===== src/rtl/sync_fifo_pkg.sv =====
// Shared constants and sizing helpers for the synchronous FIFO controller.
package sync_fifo_pkg;

  localparam int DEFAULT_DATA_WIDTH = 8;
  localparam int DEFAULT_RAM_DEEPTH = 1024;

  // Ceiling log2. Values of 0 and 1 return 0.
  function automatic int clogb2(input int value);
    int r;
    r = 0;
    for (int i = 0; i < 31; i++) begin
      if (value > (1 << i)) r = i + 1;
    end
    return r;
  endfunction

  // Pointers carry one extra MSB so that full and empty can be told apart.
  function automatic int ptr_width(input int depth);
    return clogb2(depth) + 1;
  endfunction

endpackage


===== src/rtl/sync_fifo_ctrl.sv =====
// Pointer, occupancy and flag controller driving a 1-cycle-latency dual-port RAM.
// Accept decisions use only registered flags; all flags come from next_count.
module sync_fifo_ctrl
  import sync_fifo_pkg::*;
#(
  parameter int DATA_WIDTH      = DEFAULT_DATA_WIDTH,
  parameter int RAM_DEEPTH      = DEFAULT_RAM_DEEPTH,
  parameter int ALMOST_FULL_TH  = 1020,
  parameter int ALMOST_EMPTY_TH = 4,
  localparam int ADDR_WIDTH     = clogb2(RAM_DEEPTH),
  localparam int PTR_WIDTH      = ptr_width(RAM_DEEPTH)
) (
  input  logic                  clk_i,
  input  logic                  rst_n_i,
  input  logic                  wr_en_i,
  input  logic [DATA_WIDTH-1:0] wr_data_i,
  input  logic                  rd_en_i,
  output logic [DATA_WIDTH-1:0] rd_data_o,
  output logic                  rd_valid_o,
  output logic                  full_o,
  output logic                  empty_o,
  output logic                  almost_full_o,
  output logic                  almost_empty_o,
  output logic [ADDR_WIDTH:0]   data_count_o,
  output logic                  overflow_o,
  output logic                  underflow_o,
  output logic                  ram_rst_o,
  output logic                  ram_wr_en_o,
  output logic [ADDR_WIDTH-1:0] ram_wr_addr_o,
  output logic [DATA_WIDTH-1:0] ram_wr_data_o,
  output logic                  ram_rd_en_o,
  output logic [ADDR_WIDTH-1:0] ram_rd_addr_o,
  input  logic [DATA_WIDTH-1:0] ram_rd_data_i
);

  logic [PTR_WIDTH-1:0] wr_ptr;
  logic [PTR_WIDTH-1:0] rd_ptr;
  logic [PTR_WIDTH-1:0] count;
  logic [PTR_WIDTH-1:0] next_count;
  logic                 ram_rst;
  logic                 wr_acc;
  logic                 rd_acc;

  // RAM reset asserts with rst_n_i and releases one edge after it rises.
  always_ff @(posedge clk_i or negedge rst_n_i) begin
    if (!rst_n_i) ram_rst <= 1'b1;
    else          ram_rst <= 1'b0;
  end

  assign wr_acc = wr_en_i & ~full_o & ~ram_rst;
  assign rd_acc = rd_en_i & ~empty_o & ~ram_rst;

  assign ram_rst_o     = ram_rst;
  assign ram_wr_en_o   = wr_acc;
  assign ram_wr_addr_o = wr_ptr[ADDR_WIDTH-1:0];
  assign ram_wr_data_o = wr_data_i;
  assign ram_rd_en_o   = rd_acc;
  assign ram_rd_addr_o = rd_ptr[ADDR_WIDTH-1:0];
  assign rd_data_o     = ram_rd_data_i;
  assign data_count_o  = count;

  always_comb begin
    next_count = count;
    case ({wr_acc, rd_acc})
      2'b10:   next_count = count + PTR_WIDTH'(1);
      2'b01:   next_count = count - PTR_WIDTH'(1);
      default: next_count = count;
    endcase
  end

  always_ff @(posedge clk_i or negedge rst_n_i) begin
    if (!rst_n_i) begin
      wr_ptr         <= '0;
      rd_ptr         <= '0;
      count          <= '0;
      full_o         <= 1'b0;
      empty_o        <= 1'b1;
      almost_full_o  <= 1'b0;
      almost_empty_o <= 1'b1;
      rd_valid_o     <= 1'b0;
      overflow_o     <= 1'b0;
      underflow_o    <= 1'b0;
    end else begin
      if (wr_acc) wr_ptr <= wr_ptr + PTR_WIDTH'(1);
      if (rd_acc) rd_ptr <= rd_ptr + PTR_WIDTH'(1);
      count          <= next_count;
      full_o         <= (next_count == PTR_WIDTH'(RAM_DEEPTH));
      empty_o        <= (next_count == '0);
      almost_full_o  <= (next_count >= PTR_WIDTH'(ALMOST_FULL_TH));
      almost_empty_o <= (next_count <= PTR_WIDTH'(ALMOST_EMPTY_TH));
      rd_valid_o     <= rd_acc;
      // Rejections while the RAM is still held in reset are not reported.
      overflow_o     <= wr_en_i & ~wr_acc & ~ram_rst;
      underflow_o    <= rd_en_i & ~rd_acc & ~ram_rst;
    end
  end

  a_empty_ptrs : assert property (@(posedge clk_i) disable iff (!rst_n_i)
    (count == '0) == (wr_ptr == rd_ptr));

  a_full_ptrs : assert property (@(posedge clk_i) disable iff (!rst_n_i)
    (count == PTR_WIDTH'(RAM_DEEPTH)) ==
    ((wr_ptr[ADDR_WIDTH] != rd_ptr[ADDR_WIDTH]) &&
     (wr_ptr[ADDR_WIDTH-1:0] == rd_ptr[ADDR_WIDTH-1:0])));

  a_count_ptrs : assert property (@(posedge clk_i) disable iff (!rst_n_i)
    count == PTR_WIDTH'(wr_ptr - rd_ptr));

endmodule


===== config.mk =====
export PLATFORM = ihp-sg13g2
export DESIGN_NAME = sync_fifo_ctrl
export DESIGN_NICKNAME = d
export VERILOG_FILES = /design/src/rtl/sync_fifo_pkg.sv /design/src/rtl/sync_fifo_ctrl.sv
export SDC_FILE = /design/constraint.sdc
export NUM_CORES = 1
export LEC_CHECK = 0
export BUFFER_PORTS_ARGS = -buffer_cell sg13g2_buf_2
export CELL_PAD_IN_SITES_DETAIL_PLACEMENT = 0
export CELL_PAD_IN_SITES_GLOBAL_PLACEMENT = 2
export CORE_ASPECT_RATIO = 1.2
export CORE_UTILIZATION = 35
export CTS_CLUSTER_SIZE = 6
export DETAILED_ROUTE_END_ITERATION = 10
export GPL_TIMING_DRIVEN = 0
export PLACE_DENSITY_LB_ADDON = 0.1
export SETUP_SLACK_MARGIN = 0.15
export SYNTH_ARGS = -nofsm -noshare
export SYNTH_HDL_FRONTEND = slang
export SYNTH_SLANG_ARGS = --single-unit

===== constraint.sdc =====
create_clock -name clk_i -period 2.95 [get_ports clk_i]
set_clock_uncertainty 0.1 [all_clocks]
set_input_delay 0.1475 -clock clk_i [delete_from_list [all_inputs] [get_ports clk_i]]
set_output_delay 0.1475 -clock clk_i [all_outputs]
set_load 0.01 [all_outputs]

; After elaboration in Yosys (flattened, before gate mapping)
; Cells that the tools add are included.
; Widths: inputs -> output; s select.
[op_classes]
eq_ne = 3
mux = 1
n_bitwise = 13
magnitude_cmp = 2
n_reduce_logical = 1
addsub = 4
[ops]
columns = operator, count
row1 = $add 11x1->11 const B, 3
row2 = $pmux 11 s2, 1
row3 = $eq 11x11->1 const B, 1
row4 = $ge 11x10->1 const B, 1
row5 = $le 11x3->1 const B, 1
row6 = $logic_not 11->1, 1
row7 = $sub 11x1->11 const B, 1
row8 = $and 1x1->1, 8
row9 = $not 1->1, 5
row10 = $eq 2x1->1 const B, 1
row11 = $eq 2x2->1 const B, 1
[word_totals]
regBits = 41
out_inout_bits = 57
elab_cells = 35
input_bits = 20

; Longest topological paths before layout
; Gate-level depths: netlist of the first run.
[logic_depth]
ltp_word = 6
depth_mapped = 9

; Worst setup path before layout of the first run
; Ideal clock, no wire load.
[synth_path]
path_kind = register -> register
from = register ram_rst, in the netlist ram_rst_o
to = register full_o
stages_incl_launch_ff = 10
setup_ps = 120
arrival_ps = 1430
setup_slack_ps = 1300
path_cell_list = dfrbpq_1 buf_8 nand3_1 inv_4 and4_2 mux2_2 xor2_1 or2_1 nor4_2 and4_1
[synth_between]
elab_chain_cells = 5
word_cells_on_any_way = 7
cone_classes = eq/ne (3) / mux (1) / bitwise (3)
[synth_lines]
columns = item, line
row1 = from (decl), sync_fifo_ctrl.sv:40  ; logic ram_rst;
row2 = from (signal assigned), sync_fifo_ctrl.sv:46  ; if (!rst_n_i) ram_rst <= 1'b1;
row3 = from (signal assigned), sync_fifo_ctrl.sv:47  ; else ram_rst <= 1'b0;
row4 = $not 1->1 (*), sync_fifo_ctrl.sv:51  ; assign rd_acc = rd_en_i & ~empty_o & ~ram_rst;
row5 = $and 1x1->1 (*), sync_fifo_ctrl.sv:51
row6 = net ram_rd_en_o, sync_fifo_ctrl.sv:31  ; output logic ram_rd_en_o,
row7 = $eq 2x1->1 or $eq 2x2->1 (tied branches), sync_fifo_ctrl.sv:64  ; case ({wr_acc, rd_acc})
row8 = $pmux 11 s2 (*), sync_fifo_ctrl.sv:64
row9 = net next_count[6], sync_fifo_ctrl.sv:39  ; logic [PTR_WIDTH-1:0] next_count;
row10 = $eq 11x11->1 (*), sync_fifo_ctrl.sv:87  ; full_o <= (next_count == PTR_WIDTH'(RAM_DEEPTH));
row11 = to (signal assigned), sync_fifo_ctrl.sv:87
row12 = to (decl), sync_fifo_ctrl.sv:20  ; output logic full_o,
; The timed path passes the listed nets; every way through them passes the cells marked *.
; A chain may end at the register's enable or synchronous reset.

; Worst setup path after layout of the first run
[layout_path]
from = register ram_rst, in the netlist ram_rst_o
to = register full_o
[layout_between]
elab_chain_cells = 5
word_cells_on_any_way = 7
cone_classes = eq/ne (3) / mux (1) / bitwise (3)
[layout_lines]
columns = item, line
row1 = $not 1->1 (*), "sync_fifo_ctrl.sv:50, sync_fifo_ctrl.sv:51"
row2 = $and 1x1->1 (on tied branches), "sync_fifo_ctrl.sv:51, sync_fifo_ctrl.sv:50"
row3 = $eq 2x1->1 or $eq 2x2->1 (tied branches), sync_fifo_ctrl.sv:64
row4 = $pmux 11 s2 (*), sync_fifo_ctrl.sv:64
row5 = net next_count[6], sync_fifo_ctrl.sv:39
row6 = $eq 11x11->1 (*), sync_fifo_ctrl.sv:87
; Marks and branches as above.

==> results of run 1 <==
sequential cells by signal, indices dropped and copies added, names as in the netlist:
| signal | cells |
|---|---|
| wr_ptr | 10 |
| overflow_o | 1 |
| empty_o | 1 |
| rd_valid_o | 1 |
| full_o | 1 |
| ram_rst_o | 1 |
| underflow_o | 1 |
| almost_empty_o | 1 |
| rd_ptr | 10 |
| data_count_o | 11 |
| almost_full_o | 1 |
worst min path at each step:
stage | startpoint | endpoint | cells after the start
3_3_place_gp | rd_ptr[9] | rd_ptr[9] | 1
6_report | rst_n_i | rd_valid_o | 2
5_1_grt | rst_n_i | rd_valid_o | 2
4_1_cts | rst_n_i | rd_valid_o | 2
3_5_place_dp | rd_ptr[9] | rd_ptr[9] | 1
2_1_floorplan | rst_n_i | almost_empty_o | 0
cells in the mapped netlist, drive strengths merged, types with 2 or more instances:
master / n / area (µm²)
inv: 11 / 65.3
mux2: 3 / 56.2
nand4: 9 / 98.0
nor2b: 2 / 18.1
nand3b: 3 / 38.1
and3: 7 / 88.9
nand3: 10 / 90.7
a21oi: 3 / 32.7
and2: 4 / 36.3
or3: 2 / 27.2
o21ai: 6 / 54.4
nor4: 5 / 65.3
a22oi: 3 / 32.5
nand2b: 2 / 18.1
and4: 5 / 74.4
or2: 2 / 18.1
buf: 20 / 165
xor2: 12 / 174
nor2: 8 / 58.1
dfrbpq: 39 / 1910
nand2: 17 / 127
xnor2: 19 / 276
nor3: 4 / 43.5
through the flow:
stage	hold slack, ps	instance area [µm²]
after floorplan	138	3590
after global placement	170	4140
after detailed placement	175	4200
after CTS	180	4370
after global routing	178	4370
final	177	4370
cells by family after synthesis:
family | after synthesis
xor+xnor | 31
other cells | 1
flops | 39
mux | 3
compound gates | 13
buf+inv | 31
simple gates | 80
metal layers:
metal	GRT usage, %	vias to the layer above
Metal4	0.173	0
Metal3	8.52	12
Metal5	0	-
Metal1	-	853
Metal2	14.7	702
cell type report:
type                            count  share of cell area (%)
Sequential cell                    39                    43.7
Multi-Input combinational cell    127                    33.0
Timing Repair Buffer               71                    14.7
Buffer                             20                    3.78
Clock buffer                        9                    2.99
Inverter                           11                    1.50
Tie cell                            1                   0.166
Clock inverter                      1                   0.125
power groups by stage:
stage | registers [mW] | logic (mW) | clock network, mW
after global routing | 1.00 | 0.441 | 0.258
after detailed placement | 0.997 | 0.404 | 0
after floorplan | 1.01 | 0.197 | 0
after CTS | 0.989 | 0.408 | 0.236
final | 0.986 | 0.396 | 0.227
after global placement | 1.01 | 0.387 | 0
timing repair:
item	CTS	global route
hold buffers	2	0
gates resized for setup	0	0
endpoints found under the hold margin	2	0
worst reg2reg max path: stages (launching register included):
cell	delay [ps]
dfrbpq_1	190
buf_8	70
buf_1	160
nand3_1	310
inv_4	90
and4_2	250
mux2_2	140
xor2_1	90
or2_1	140
nor4_2	230
and4_1	210
==> run summary, run 1 <==
initial cell density of the core: 36.8%
end of the critical path: full_o
Antenna Nets Post-Route: 0
worst setup path class: register to register
r2r setup slk: 840 ps
Peak VDD IR: 3200 µV
Final HPWL DP: 6.13 mm
Setup WS post-layout: 842 ps
Remaining DRCs: 0
Die ar.: 18600 µm²
DR WL Metal3: 3.04 mm
Levels on crit path: 10
WP buf/inv: 3
Clock power frac: 14.1%
clk root buf: buf_4
worst r2r src: ram_rst_o
final WL: 7.49 mm
vias per inst: 5.62
via count: 1567
syn nets: 218
fraction of layout instances using a drive strength above 1: 28.7%
post-layout min period: 2110 ps
max-fanout violation count: 0
Fillers: 635
Peak Freq: 474 MHz
CTS tree: done
initial antenna violation count: 0
most frequent cells in the layout: 62 x buf_2, 39 x dfrbpq_1, 26 x buf_1
tap cell count: 0
synthesized instance count: 198
setup TNS: 0 ps
Flop pwr share: 61.3%
worst skew pair latency: 220 ps
vias in the first global route: 1682
overall power: 1.61 mW
first-pass GRT wire length: 11.4 mm
Mean Syn Cell Area: 18.1 µm²
simple-gate share of the synthesized area: 22.3%
critical-path maximum fanout: 8
Metal4 WL post-DR: 117 µm
P_leak: 349 nW
Required @ worst endpoint: 2950 ps
status: finished, final reports clean
Reg area: 1910 µm²
final core occ: 44.8%
Compound-Gate Fraction of Synth Area: 3.74%
final hold violations: 0
gr usage total: 5.69%
Worst-Margin Slew: 292 ps
RSZ-0062 raised after global routing: false
Worst EP arrival: 2110 ps
final setup fails: 0
post-synthesis mux area share: 1.57%
Clock transition at path regs: 40 ps
pre-CTS setup slack: 846 ps
Critical Path End Type: register
Port Buffers: 60
power density cells: 368 nW/µm²
Nets: 300
slowest CP cell: nand3_1
cell-internal power: 1.20 mW
Critical Path Max Stage Delay: 310 ps
drt pass-1 iters: 4
Yosys warnings: 1
Final Slew Violations: 0
fin crit share: 71.5%
R2R cell count: 10
area grow syn2layout: 21.7%
area of the multi-input gates: 1440 µm²
Detailed Route Iter0 Violations: 79
Routed wire per std cell: 26.8 µm
XOR/XNOR share of the synthesized area: 12.5%
max cap viols: 0
Worst setup startpoint: ram_rst_o
HP Class: input pin to async pin
Finished Layout Cells: 279
placed cells: 267
GRT overflow: 0
Startpoint Class: register
pin count of the biggest net entering global routing: 9
Critical R2R Capture: full_o
largest family of logic cells by synthesized area: simple AND/OR/NAND/NOR gates
commonest non-fill, non-tap cell in the layout: buf_2
register bit total from synthesis: 39
postcts setup bufs: 0
post-synth cell types: 35
H-tree levels: 3
I/O Pins: 77
Seq/Total Area, Yosys: 53.2%
Worst slew margin: 88.3%
die height: 146 µm
Synth Flop Type: dfrbpq_1
Rows: 28
Worst path top cell family by delay: simple AND/OR/NAND/NOR gates
highest metal used: Metal4
Die X: 127 µm
Diodes inserted: 0
combinational power share: 24.6%
Core Area: 9750 µm²
Sw Ratio: 25.3%
WL Metal2: 4.33 mm
Final Wtd Congestion: 0.486
Clock Path Buffers: 2
CTS sink cnt: 39
worst path cell trace: buf_8 -> buf_1 -> nand3_1 -> inv_4 -> and4_2 -> mux2_2 -> xor2_1 -> or2_1 -> nor4_2 -> and4_1
total CTS buffers: 9
Post-Syn Area: 3590 µm²
P_sw: 407 µW
(Power assumes the default switching activity.)
==> run 2: changes to the inputs <==
Settings changed: CORE_UTILIZATION 35 to 33.
Clock period 2.95 ns to 2.2 ns, I/O delays scaled along.
==> run 2 against run 1 <==
Cell count up 1.8%. Sequential share of layout area down 0.59 points. Largest power group unchanged. Die area up 4.5%. Critical path type unchanged. Count of clock-buffer cells in the layout unchanged. Flip-flop and latch count unchanged. Critical endpoint unchanged. Global-route usage down 0.19 points. Sequential power up 34%.
==> run summary, run 2 (synthesis gave the netlist of run 1 again) <==
combinational power share: 25.1% (+0.5 points)
worst setup path class: register to register
post-layout min period: 1890 ps (-220 ps)
final setup fails: 0 (unchanged)
Clock Path Buffers: 2 (unchanged)
cell-internal power: 1.62 mW (+35%)
Clock power frac: 14.0% (about the same)
pin count of the biggest net entering global routing: 9 (unchanged)
Critical Path End Type: register
H-tree levels: 3 (unchanged)
first-pass GRT wire length: 11.5 mm (+0.75%)
r2r setup slk: 310 ps (-530 ps)
setup TNS: 0 ps (unchanged)
worst min-delay path startpoint: rd_ptr[9]
via count: 1549 (-1.1%)
max-fanout violation count: 0 (unchanged)
Die X: 130 µm (+2.2%)
Clock transition at path regs: 40 ps (about the same)
Worst-Margin Slew: 235 ps (-57.7 ps)
gr usage total: 5.51% (-0.19 points)
critical-path maximum fanout: 8 (unchanged)
HP Class: register to register
overall power: 2.17 mW (+35%)
initial antenna violation count: 0 (unchanged)
Rows: 29 (+3.6%)
Largest register FFs: 11 (unchanged)
fraction of layout instances using a drive strength above 1: 29.9% (+1.3 points)
R2R cell count: 8 (-2)
initial cell density of the core: 34.6% (-2.2 points)
Flop pwr share: 60.9% (-0.4 points)
die height: 149 µm (+2.3%)
fin crit share: 85.8% (+14 points)
worst r2r src: data_count_o[0]
Remaining DRCs: 0 (unchanged)
total CTS buffers: 9 (unchanged)
Worst EP arrival: 1890 ps (-220 ps)
vias per inst: 5.45 (-2.9%)
Worst setup startpoint: data_count_o[0]
final core occ: 42.7% (-2.1 points)
Startpoint Class: register
final hold violations: 0 (unchanged)
RSZ-0062 raised after global routing: false
most frequent cells in the layout: 65 x buf_2, 39 x dfrbpq_1, 28 x buf_1
tap cell count: 0 (unchanged)
drt pass-1 iters: 4 (unchanged)
Core Area: 10400 µm² (+6.3%)
final WL: 7.51 mm (+0.32%)
status: finished, final reports clean
I/O Pins: 77 (unchanged)
Sw Ratio: 25.5% (+0.16 points)
clk root buf: buf_4
Final HPWL DP: 5.99 mm (-2.4%)
Diodes inserted: 0 (unchanged)
CTS tree: done
Worst slew margin: 90.6% (+2.3 points)
end of the critical path: full_o
P_sw: 553 µW (+36%)
Peak VDD IR: 2630 µV (-18%)
Port Buffers: 60 (unchanged)
GRT overflow: 0 (unchanged)
Hold Path Stages: 1
Routed wire per std cell: 26.4 µm (-1.4%)
vias in the first global route: 1662 (-1.2%)
commonest non-fill, non-tap cell in the layout: buf_2
Nets: 305 (+1.7%)
Antenna Nets Post-Route: 0 (unchanged)
power density cells: 490 nW/µm² (+33%)
Final Slew Violations: 0 (unchanged)
Required @ worst endpoint: 2200 ps (-750 ps)
Fillers: 658 (+3.6%)
Final Wtd Congestion: 0.617 (+27%)
worst skew pair latency: 230 ps (about the same)
P_leak: 389 nW (+11%)
Peak Freq: 530 MHz (+12%)
Die ar.: 19400 µm² (+4.5%)
CTS sink cnt: 39 (unchanged)
area grow syn2layout: 23.3%
Critical R2R Capture: full_o
Detailed Route Iter0 Violations: 98 (+24%)
max cap viols: 0 (unchanged)
run 2: cell type report:
class | instances | area [µm²] | share of cell area [%]
Clock inverter | 1 | 5.44 | 0.123
Tie cell | 1 | 7.26 | 0.164
Inverter | 11 | 65.3 | 1.47
Buffer | 20 | 165 | 3.73
Multi-Input combinational cell | 127 | 1460 | 33.0
Timing Repair Buffer | 76 | 684 | 15.4
Sequential cell | 39 | 1910 | 43.1
Clock buffer | 9 | 131 | 2.95
run 2: worst min-delay path by stage:
stage	slack, ps	to
3_3_place_gp	170	wr_ptr[9]
3_5_place_dp	170	wr_ptr[9]
4_1_cts	190	rd_ptr[9]
6_report	180	rd_ptr[9]
5_1_grt	200	wr_ptr[9]
2_1_floorplan	100	overflow_o
run 2: power groups by stage:
stage               Sequential (mW)  Combinational (mW)  Clock, mW
detailed placement             1.34               0.543          0
floorplan                      1.36               0.264          0
global route                   1.35               0.607      0.346
global placement               1.35               0.521          0
CTS                            1.32               0.555      0.319
finish                         1.32               0.545      0.305
run 2: timing repair:
action                                  4_1_cts  5_1_grt
endpoints found under the setup margin        3        4
resized for setup                             1        2
hold buffers                                  2        0
endpoints found under the hold margin         2        0
pin swaps                                     2        1
setup buffers                                 4        1
run 2: critical path: stages, from the launching register on:
cell      delay (ps)
dfrbpq_1         190
buf_1            190
nand4_1          270
nor4_1           200
mux2_2           160
xor2_1           110
or2_1            150
nor4_2           200
and4_1           210
run 2: through the flow:
step | area (µm²) | instances | setup slack (ps) | hold slack (ps)
6_report | 4430 | 284 | 312 | 180
5_1_grt | 4430 | 284 | 160 | 202
4_1_cts | 4410 | 283 | 158 | 185
3_5_place_dp | 4200 | 267 | 47.7 | 172
3_3_place_gp | 4140 | 258 | 216 | 170
2_1_floorplan | 3590 | 198 | 550 | 100
run 2: routing by layer:
metal	vias to the layer above	GRT usage, %	routed length [µm]
Metal1	869	-	-
Metal2	652	14.6	4030
Metal3	28	8.32	3380
Metal4	0	0	91
Metal5	-	0	0
==> run 3: changes to the inputs <==
Settings changed: CORE_UTILIZATION 33 to 30.
==> run 3 against run 2 <==
Register-to-register slack improved by 30 ps. Count of clock-buffer cells in the layout did not move. Clock power barely moved. Flip-flop and latch count did not move. Combinational power rose by 1%. Utilization fell by 4.4 points.
==> run summary, run 3 (synthesis gave the netlist of run 1 again) <==
Antenna Nets Post-Route: 0 (unchanged)
CTS tree: done
tap cell count: 0 (unchanged)
max cap viols: 0 (unchanged)
HP Class: input pin to async pin
Worst-Margin Slew: 227 ps (-7.87 ps)
fin crit share: 84.7% (-1.2 points)
die height: 155 µm (+3.7%)
worst skew pair latency: 220 ps (about the same)
vias per inst: 5.45 (about the same)
P_leak: 464 nW (+19%)
GRT overflow: 0 (unchanged)
Critical Path Max Stage Delay: 260 ps (about the same)
Largest register FFs: 11 (unchanged)
H-tree levels: 3 (unchanged)
Critical Path End Type: register
gr usage total: 5.35% (-0.16 points)
Final HPWL DP: 6.20 mm (+3.6%)
Remaining DRCs: 0 (unchanged)
I/O Pins: 77 (unchanged)
final WL: 7.66 mm (+2.0%)
Finished Layout Cells: 286 (+0.70%)
final setup fails: 0 (unchanged)
most frequent CP cell: nand4_1
commonest non-fill, non-tap cell in the layout: buf_2
Nets: 307 (+0.66%)
final core occ: 38.3% (-4.4 points)
Worst EP arrival: 1850 ps (-40 ps)
Worst path top cell family by delay: simple AND/OR/NAND/NOR gates
fraction of layout instances using a drive strength above 1: 30.4% (+0.49 points)
placed cells: 267 (unchanged)
pin count of the biggest net entering global routing: 9 (unchanged)
Setup WS post-layout: 337 ps (+25.4 ps)
Rows: 31 (+6.9%)
fin area: 4460 µm² (+0.78%)
Post-Place Cell Area: 4200 µm² (unchanged)
most frequent cells in the layout: 64 x buf_2, 39 x dfrbpq_1, 28 x buf_1
power density cells: 489 nW/µm² (-0.22%)
worst path cell trace: buf_1 -> nand4_1 -> nor2_1 -> nand4_1 -> a21oi_1 -> xor2_1 -> nand4_1 -> o21ai_1
Final Slew Violations: 0 (unchanged)
Worst slew margin: 91.0% (+0.31 points)
first-pass GRT wire length: 12.0 mm (+4.1%)
Port Buffers: 60 (unchanged)
Routed wire per std cell: 26.8 µm (+1.3%)
via count: 1559 (+0.65%)
critical-path maximum fanout: 8 (unchanged)
Core Area: 11600 µm² (+12%)
Diodes inserted: 0 (unchanged)
status: finished, final reports clean
initial antenna violation count: 0 (unchanged)
Peak Freq: 537 MHz (+1.4%)
pre-CTS setup slack: 49.6 ps (+1.94 ps)
Final Wtd Congestion: 0.573 (-7.0%)
Peak VDD IR: 2870 µV (+9.1%)
Die X: 135 µm (+3.6%)
RSZ-0062 raised after global routing: false
initial cell density of the core: 30.8% (-3.8 points)
Required @ worst endpoint: 2190 ps (about the same)
Startpoint Class: register
final hold violations: 0 (unchanged)
Clock Path Buffers: 2 (unchanged)
clk root buf: buf_4
Detailed Route Iter0 Violations: 73 (-26%)
total CTS buffers: 9 (unchanged)
drt pass-1 iters: 4 (unchanged)
worst setup path class: register to register
CTS sink cnt: 39 (unchanged)
area grow syn2layout: 24.3%
Clock transition at path regs: 40 ps (about the same)
WP buf/inv: 1 (unchanged)
vias in the first global route: 1723 (+3.7%)
slowest CP cell: nand4_1
max-fanout violation count: 0 (unchanged)
post-layout min period: 1860 ps (-25.4 ps)
setup TNS: 0 ps (unchanged)
Die ar.: 20900 µm² (+7.4%)
==> run 3: changes by cell type in the layout (fill, tap and decap cells not counted), sizes merged <==
cell,before,now
buf,103,105
==> run 3: power by group <==
group	internal [mW]	switching (mW)	total (mW)
Clock	0.151	0.151	0.303
Combinational	0.268	0.284	0.552
Sequential	1.21	0.123	1.33
==> run 3: what timing repair did <==
action | CTS | global route
gates resized for setup | 1 | 2
cloned | 0 | 0
hold buffers | 2 | 0
endpoints found under the hold margin | 2 | 0
setup buffers | 3 | 4
endpoints found under the setup margin | 4 | 4
pin swaps | 1 | 2
==> run 3: layer usage <==
metal	wire length, µm	track usage (%)	vias to the layer above
Metal4	9	0	0
Metal5	0	0	-
Metal1	-	-	870
Metal2	4370	13.7	685
Metal3	3280	8.23	4
==> run 3: through the flow <==
step / power [mW] / hold slack, ps
2_1_floorplan: 1.62 / 100
3_3_place_gp: 1.87 / 171
3_5_place_dp: 1.88 / 173
4_1_cts: 2.20 / 128
5_1_grt: 2.32 / 123
6_report: 2.18 / 127
==> run 3: final timing paths <==
path	start	endpoint	slack (ps)	cells after the start
setup / recovery	data_count_o[0]	almost_full_o	340	8
hold / removal	rst_n_i	wr_ptr[8]	130	2
setup reg to reg	data_count_o[0]	almost_full_o	340	8
hold reg to reg	wr_ptr[9]	wr_ptr[9]	180	1
max in group asynchronous	rst_n_i	full_o	1260	4
min in group clk_i	wr_ptr[9]	wr_ptr[9]	180	1
==> run 3: cell type report <==
class,instances,area (µm²)
Timing Repair Buffer,78,719
Multi-Input combinational cell,127,1460
Clock buffer,9,131
Buffer,20,165
Tie cell,1,7.26
Clock inverter,1,5.44
Inverter,11,65.3
Sequential cell,39,1910
Fill cell,767,7180
